[src/rtl/fifo_ext.sv]
// Parametrised single-clock FIFO with guarded accept, sticky error flags,
// programmable almost-full/empty thresholds, synchronous flush and optional FWFT read.
module fifo_ext #(
    parameter int unsigned FIFO_WIDTH = 14,
    parameter int unsigned FIFO_DEPTH = 64,
    parameter int unsigned FWFT       = 0,
    parameter int unsigned AE_THRESH  = FIFO_DEPTH / 2,
    parameter int unsigned AF_THRESH  = FIFO_DEPTH - 4
) (
    input  logic                          clk,
    input  logic                          rst_n,
    input  logic                          flush,
    input  logic                          wr_en,
    input  logic [FIFO_WIDTH-1:0]         wr_data,
    output logic                          fifo_full,
    output logic                          fifo_almst_full,
    output logic [$clog2(FIFO_DEPTH):0]   fifo_count,
    input  logic                          rd_en,
    output logic [FIFO_WIDTH-1:0]         rd_data,
    output logic                          rd_valid,
    output logic                          fifo_empty,
    output logic                          fifo_almst_empty,
    output logic                          overflow,
    output logic                          underflow
);

    localparam int unsigned AW = $clog2(FIFO_DEPTH);
    localparam int unsigned CW = AW + 1;

    logic [FIFO_WIDTH-1:0] mem [FIFO_DEPTH];
    logic [AW-1:0]         wr_ptr;
    logic [AW-1:0]         rd_ptr;
    logic [CW-1:0]         count;
    logic [CW-1:0]         count_nxt;
    logic                  wr_acc;
    logic                  rd_acc;

    // Status flags are pure decodes of the registered occupancy.
    assign fifo_full        = (count == CW'(FIFO_DEPTH));
    assign fifo_empty       = (count == '0);
    assign fifo_almst_full  = (count >= CW'(AF_THRESH));
    assign fifo_almst_empty = (count <  CW'(AE_THRESH));
    assign fifo_count       = count;

    assign wr_acc = wr_en & ~fifo_full;
    assign rd_acc = rd_en & ~fifo_empty;

    always_comb begin
        count_nxt = count + CW'(wr_acc) - CW'(rd_acc);
    end

    // Pointers, occupancy and sticky error flags.
    always_ff @(posedge clk or negedge rst_n) begin
        if (!rst_n) begin
            wr_ptr    <= '0;
            rd_ptr    <= '0;
            count     <= '0;
            overflow  <= 1'b0;
            underflow <= 1'b0;
        end else if (flush) begin
            wr_ptr    <= '0;
            rd_ptr    <= '0;
            count     <= '0;
            overflow  <= 1'b0;
            underflow <= 1'b0;
        end else begin
            if (wr_acc) begin
                wr_ptr <= wr_ptr + AW'(1);
            end
            if (rd_acc) begin
                rd_ptr <= rd_ptr + AW'(1);
            end
            count <= count_nxt;
            if (wr_en & fifo_full) begin
                overflow <= 1'b1;
            end
            if (rd_en & fifo_empty) begin
                underflow <= 1'b1;
            end
        end
    end

    // Storage array is deliberately left unreset.
    always_ff @(posedge clk) begin
        if (wr_acc && !flush) begin
            mem[wr_ptr] <= wr_data;
        end
    end

    generate
        if (FWFT != 0) begin : g_fwft
            assign rd_data  = mem[rd_ptr];
            assign rd_valid = ~fifo_empty;
        end else begin : g_std
            logic [FIFO_WIDTH-1:0] rd_data_q;
            logic                  rd_valid_q;

            // Registered read: data and a one-cycle valid pulse follow each accepted read.
            always_ff @(posedge clk or negedge rst_n) begin
                if (!rst_n) begin
                    rd_data_q  <= '0;
                    rd_valid_q <= 1'b0;
                end else if (flush) begin
                    rd_data_q  <= '0;
                    rd_valid_q <= 1'b0;
                end else begin
                    rd_valid_q <= rd_acc;
                    if (rd_acc) begin
                        rd_data_q <= mem[rd_ptr];
                    end
                end
            end

            assign rd_data  = rd_data_q;
            assign rd_valid = rd_valid_q;
        end
    endgenerate

endmodule

[config.mk]
export PLATFORM = ihp-sg13g2
export DESIGN_NAME = fifo_ext
export DESIGN_NICKNAME = d
export VERILOG_FILES = /design/src/rtl/fifo_ext.sv
export SDC_FILE = /design/constraint.sdc
export NUM_CORES = 1
export LEC_CHECK = 0
export ABC_CLOCK_PERIOD_IN_PS = 4400
export BUFFER_PORTS_ARGS = -buffer_cell sg13g2_buf_4
export CELL_PAD_IN_SITES_DETAIL_PLACEMENT = 2
export CELL_PAD_IN_SITES_GLOBAL_PLACEMENT = 2
export CORE_UTILIZATION = 44
export DETAILED_ROUTE_END_ITERATION = 10
export PLACE_DENSITY = 0.75
export SKIP_CTS_REPAIR_TIMING = 1
export SLEW_MARGIN = 20
export SYNTH_ARGS = -nofsm -noshare
export SYNTH_HDL_FRONTEND = slang
export SYNTH_SLANG_ARGS = --single-unit
export TNS_END_PERCENT = 30
[constraint.sdc]
create_clock -name clk -period 4.4 [get_ports clk]
set_clock_uncertainty 0.2 [all_clocks]
set_input_delay 0.88 -clock clk [delete_from_list [all_inputs] [get_ports clk]]
set_output_delay 0.88 -clock clk [all_outputs]
set_load 0.1 [all_outputs]
==> metrics <==
status=finished with violations; failing checks=max-fanout violations; Routed Antenna Nets=0; yosys warns=1; main combinational cell family by area after synthesis=multiplexers; Net Sw Frac=0.1868; CTS Buf Count=between 150 and 200; internal power=just under 0.02 W; Die Y=468.6 um; WL per Instance=around 42 um; initial antenna violation count=2; core area=approximately 0.19 sq mm; Sequential cell area=between 0.04 and 0.05 sq mm; pwr/cell area=251.4 mW/mm^2; synthesized flop and latch total=slightly above 900; fin crit share=0.7070; synth top area cells=dfrbpq_1 (55%), mux2_1 (21%), mux4_1 (7.7%), buf_16 (2.8%), buf_8 (2.2%); Metal2 Track Usage GR=0.2423; area leader, netlist=dfrbpq_1; Combinational Power Share=0.129; most common cell in the synthesized netlist=mux2_1; maximum clock path buffer count=4; Net Switching=about 0.0044 W; Worst Path Max Fanout=8; Seq/Total Area, Yosys=0.5518; Hold Path Class=register to register; Worst Tran Pin Value=0.8447 ns; Cell Rows=approximately 110; first-pass GRT wire length=~260000 um; overall routing resource usage=0.1030; Metal4 Resource Use GR=0.001865; mapped cell area=~0.083 sq mm; Syn Inst Count=3120; Worst R2R Start=rd_ptr[0]; HPWL after DPL=133600 um; area fraction in compound gates after synthesis=0.02721; max-fanout violation count=1; Final Hold Fails=0; Starting Density=0.4435; CTS tree=done; leakage power=approximately 6300 nW; CP endpoint kind=register; Worst Path Arrival=about 3.2 ns; GR Layer Usage Metal3=0.1737; placed cells=a little over 4000; top post-synthesis cells by count=mux2_1 (956), dfrbpq_1 (932), mux4_1 (168); area of the multi-input gates=~0.030 sq mm; crit start category=register; Worst R2R End=rd_data[9]; WS Path Type=register to register; Die Wd=468.6 um; vias in the first global route=about 30000; clock sink total=932; fill count=between 10000 and 15000; Metal2 WL=around 92000 um; min Tclk post-route=a little over 3 ns; RSZ-0062 raised after global routing=false; largest net degree at the start of global routing=17; Util after Layout=0.5049; non-filler cells in the finished layout=4236; PortBufs=46; Tap Cells=0; hold path endpoint=overflow; Clock Pin Slew Worst Setup and Hold Paths=0.02 ns; critical path required time=around 4.5 ns; Max Cap Viol=0; clk root buf=buf_16; Rel. slew slack=0.6631; Top FF cell, synth=dfrbpq_1; worst vdd ir=about 0.0064 V; via count=approximately 26000; achievable frequency=between 300 and 400 MHz; nets@finish=4245; Metal4 WL post-DR=between 2000 and 2500 um; Tot Pwr=about 0.024 W; diode count=0; clock latency on the worst-skew pair=0.42 ns; Pre-antenna DRT Iters=4; fraction of final layout cells sized beyond drive strength 1=0.07436; Area growth syn-to-layout=13.85%; Die Area=approximately 0.22 sq mm; Yosys cell types=between 40 and 50; reg2reg setup slack=roughly 1.3 ns; sequential power share=0.505; final setup vio count=0; Routed WL=176600 um; Min-Delay Startpoint=overflow; H-Tree Level Count=5; hold path depth=2; Synth Area per Inst=26.52 sq um; cells on worst reg2reg path=8; initial drt markers=1141; IO Pins=47; DR WL Metal3=82000 um; XOR/XNOR Fraction of Synth Area=0.002807; post-synthesis mux area share=0.2938; GRT Max-Usage Layer=Metal2; fraction of the mapped netlist area in simple logic gates=0.04419; top cell type's share of synthesized area=0.5518; global route overflow=0; max-slew violation count=0; global placer's final weighted congestion=about 0.47; DR vias/cell=about 6.2; WHS=0.08638 ns; Setup Total Neg Slack=0 ns; DRC violations left=0; Clk network pwr share=0.366
## cells by family after synthesis
| family | Yosys count |
|---|---|
| AND/OR/NAND/NOR | 418 |
| multiplexers | 1152 |
| buffers and inverters | 388 |
| flip-flops | 932 |
| XOR/XNOR | 16 |
| AO/OA/AOI/OAI | 213 |
| other | 1 |
## per-stage QoR
step / area, sq um / setup slack, ns
floorplan: 89240 / 1.889
global placement: 86160 / 1.213
detailed placement: 86160 / 1.197
CTS: 94200 / 1.261
global route: 94200 / 1.055
finish: 94200 / 1.289
## layout make-up
class / count / area share
flip-flops and latches: 932 / 0.4847
multi-input cells: 1799 / 0.3232
clock buffers: 177 / 0.08523
tie cells: 896 / 0.06903
repair buffers: 419 / 0.03691
inverters: 12 / 0.0007897
clock inverters: 1 / 0.0001156
## sequential cells by signal, indices dropped and copies added, names as in the netlist
name and flops:
fifo_count 7, mem 896, overflow 1, rd_data 14
rd_ptr 6, rd_valid 1, underflow 1, wr_ptr 6
## metal layers
layer | share of wire | vias up
Metal5 | 0 | -
Metal1 | - | 13510
Metal3 | 0.46 | 235
Metal2 | 0.52 | 12510
Metal4 | 0.013 | 0
## layout by cell type (no fill, tap or decap), types with 11 or more instances in the layout
master    count
buf_1       323
nor2b_1      26
nand2b_1     73
tiehi       896
mux4_1      168
buf_2        48
a21oi_1      26
buf_16      177
nor2_1       94
mux2_1      956
nand3_1      40
a22oi_1      59
and2_1       11
buf_4        48
a221oi_1     30
a21o_1       14
nor3_1       14
nand4_1      16
mux2_2       28
o21ai_1      84
dfrbpq_1    932
nand2_1      99
## worst max-delay path, stage by stage (launching register included)
cell      delay, ns
dfrbpq_1       0.40
buf_1          0.38
buf_1          0.40
buf_1          0.36
mux4_1         0.31
a22oi_1        0.16
nand3_1        0.36
nand3b_1       0.27
a221oi_1       0.13
## power groups by stage
stage          Clock (W)  Combinational [W]  Sequential, W
2_1_floorplan          0            0.00222         0.0122
3_3_place_gp           0            0.00304         0.0120
3_5_place_dp           0            0.00306         0.0120
4_1_cts          0.00871            0.00307         0.0120
5_1_grt          0.00903            0.00324         0.0120
6_report         0.00866            0.00306         0.0120
## worst max-delay path by stage
stage	end	startpoint	depth (start not counted)	slack (ns)
after floorplan	fifo_empty	fifo_count[4]	3	1.89
after global placement	mem[45][4]	wr_en	6	1.21
after detailed placement	mem[44][1]	wr_en	6	1.20
after CTS	rd_data[9]	rd_ptr[0]	8	1.26
after global routing	rd_data[9]	rd_ptr[0]	8	1.06
final	rd_data[9]	rd_ptr[0]	8	1.29
(Power assumes the default switching activity.)
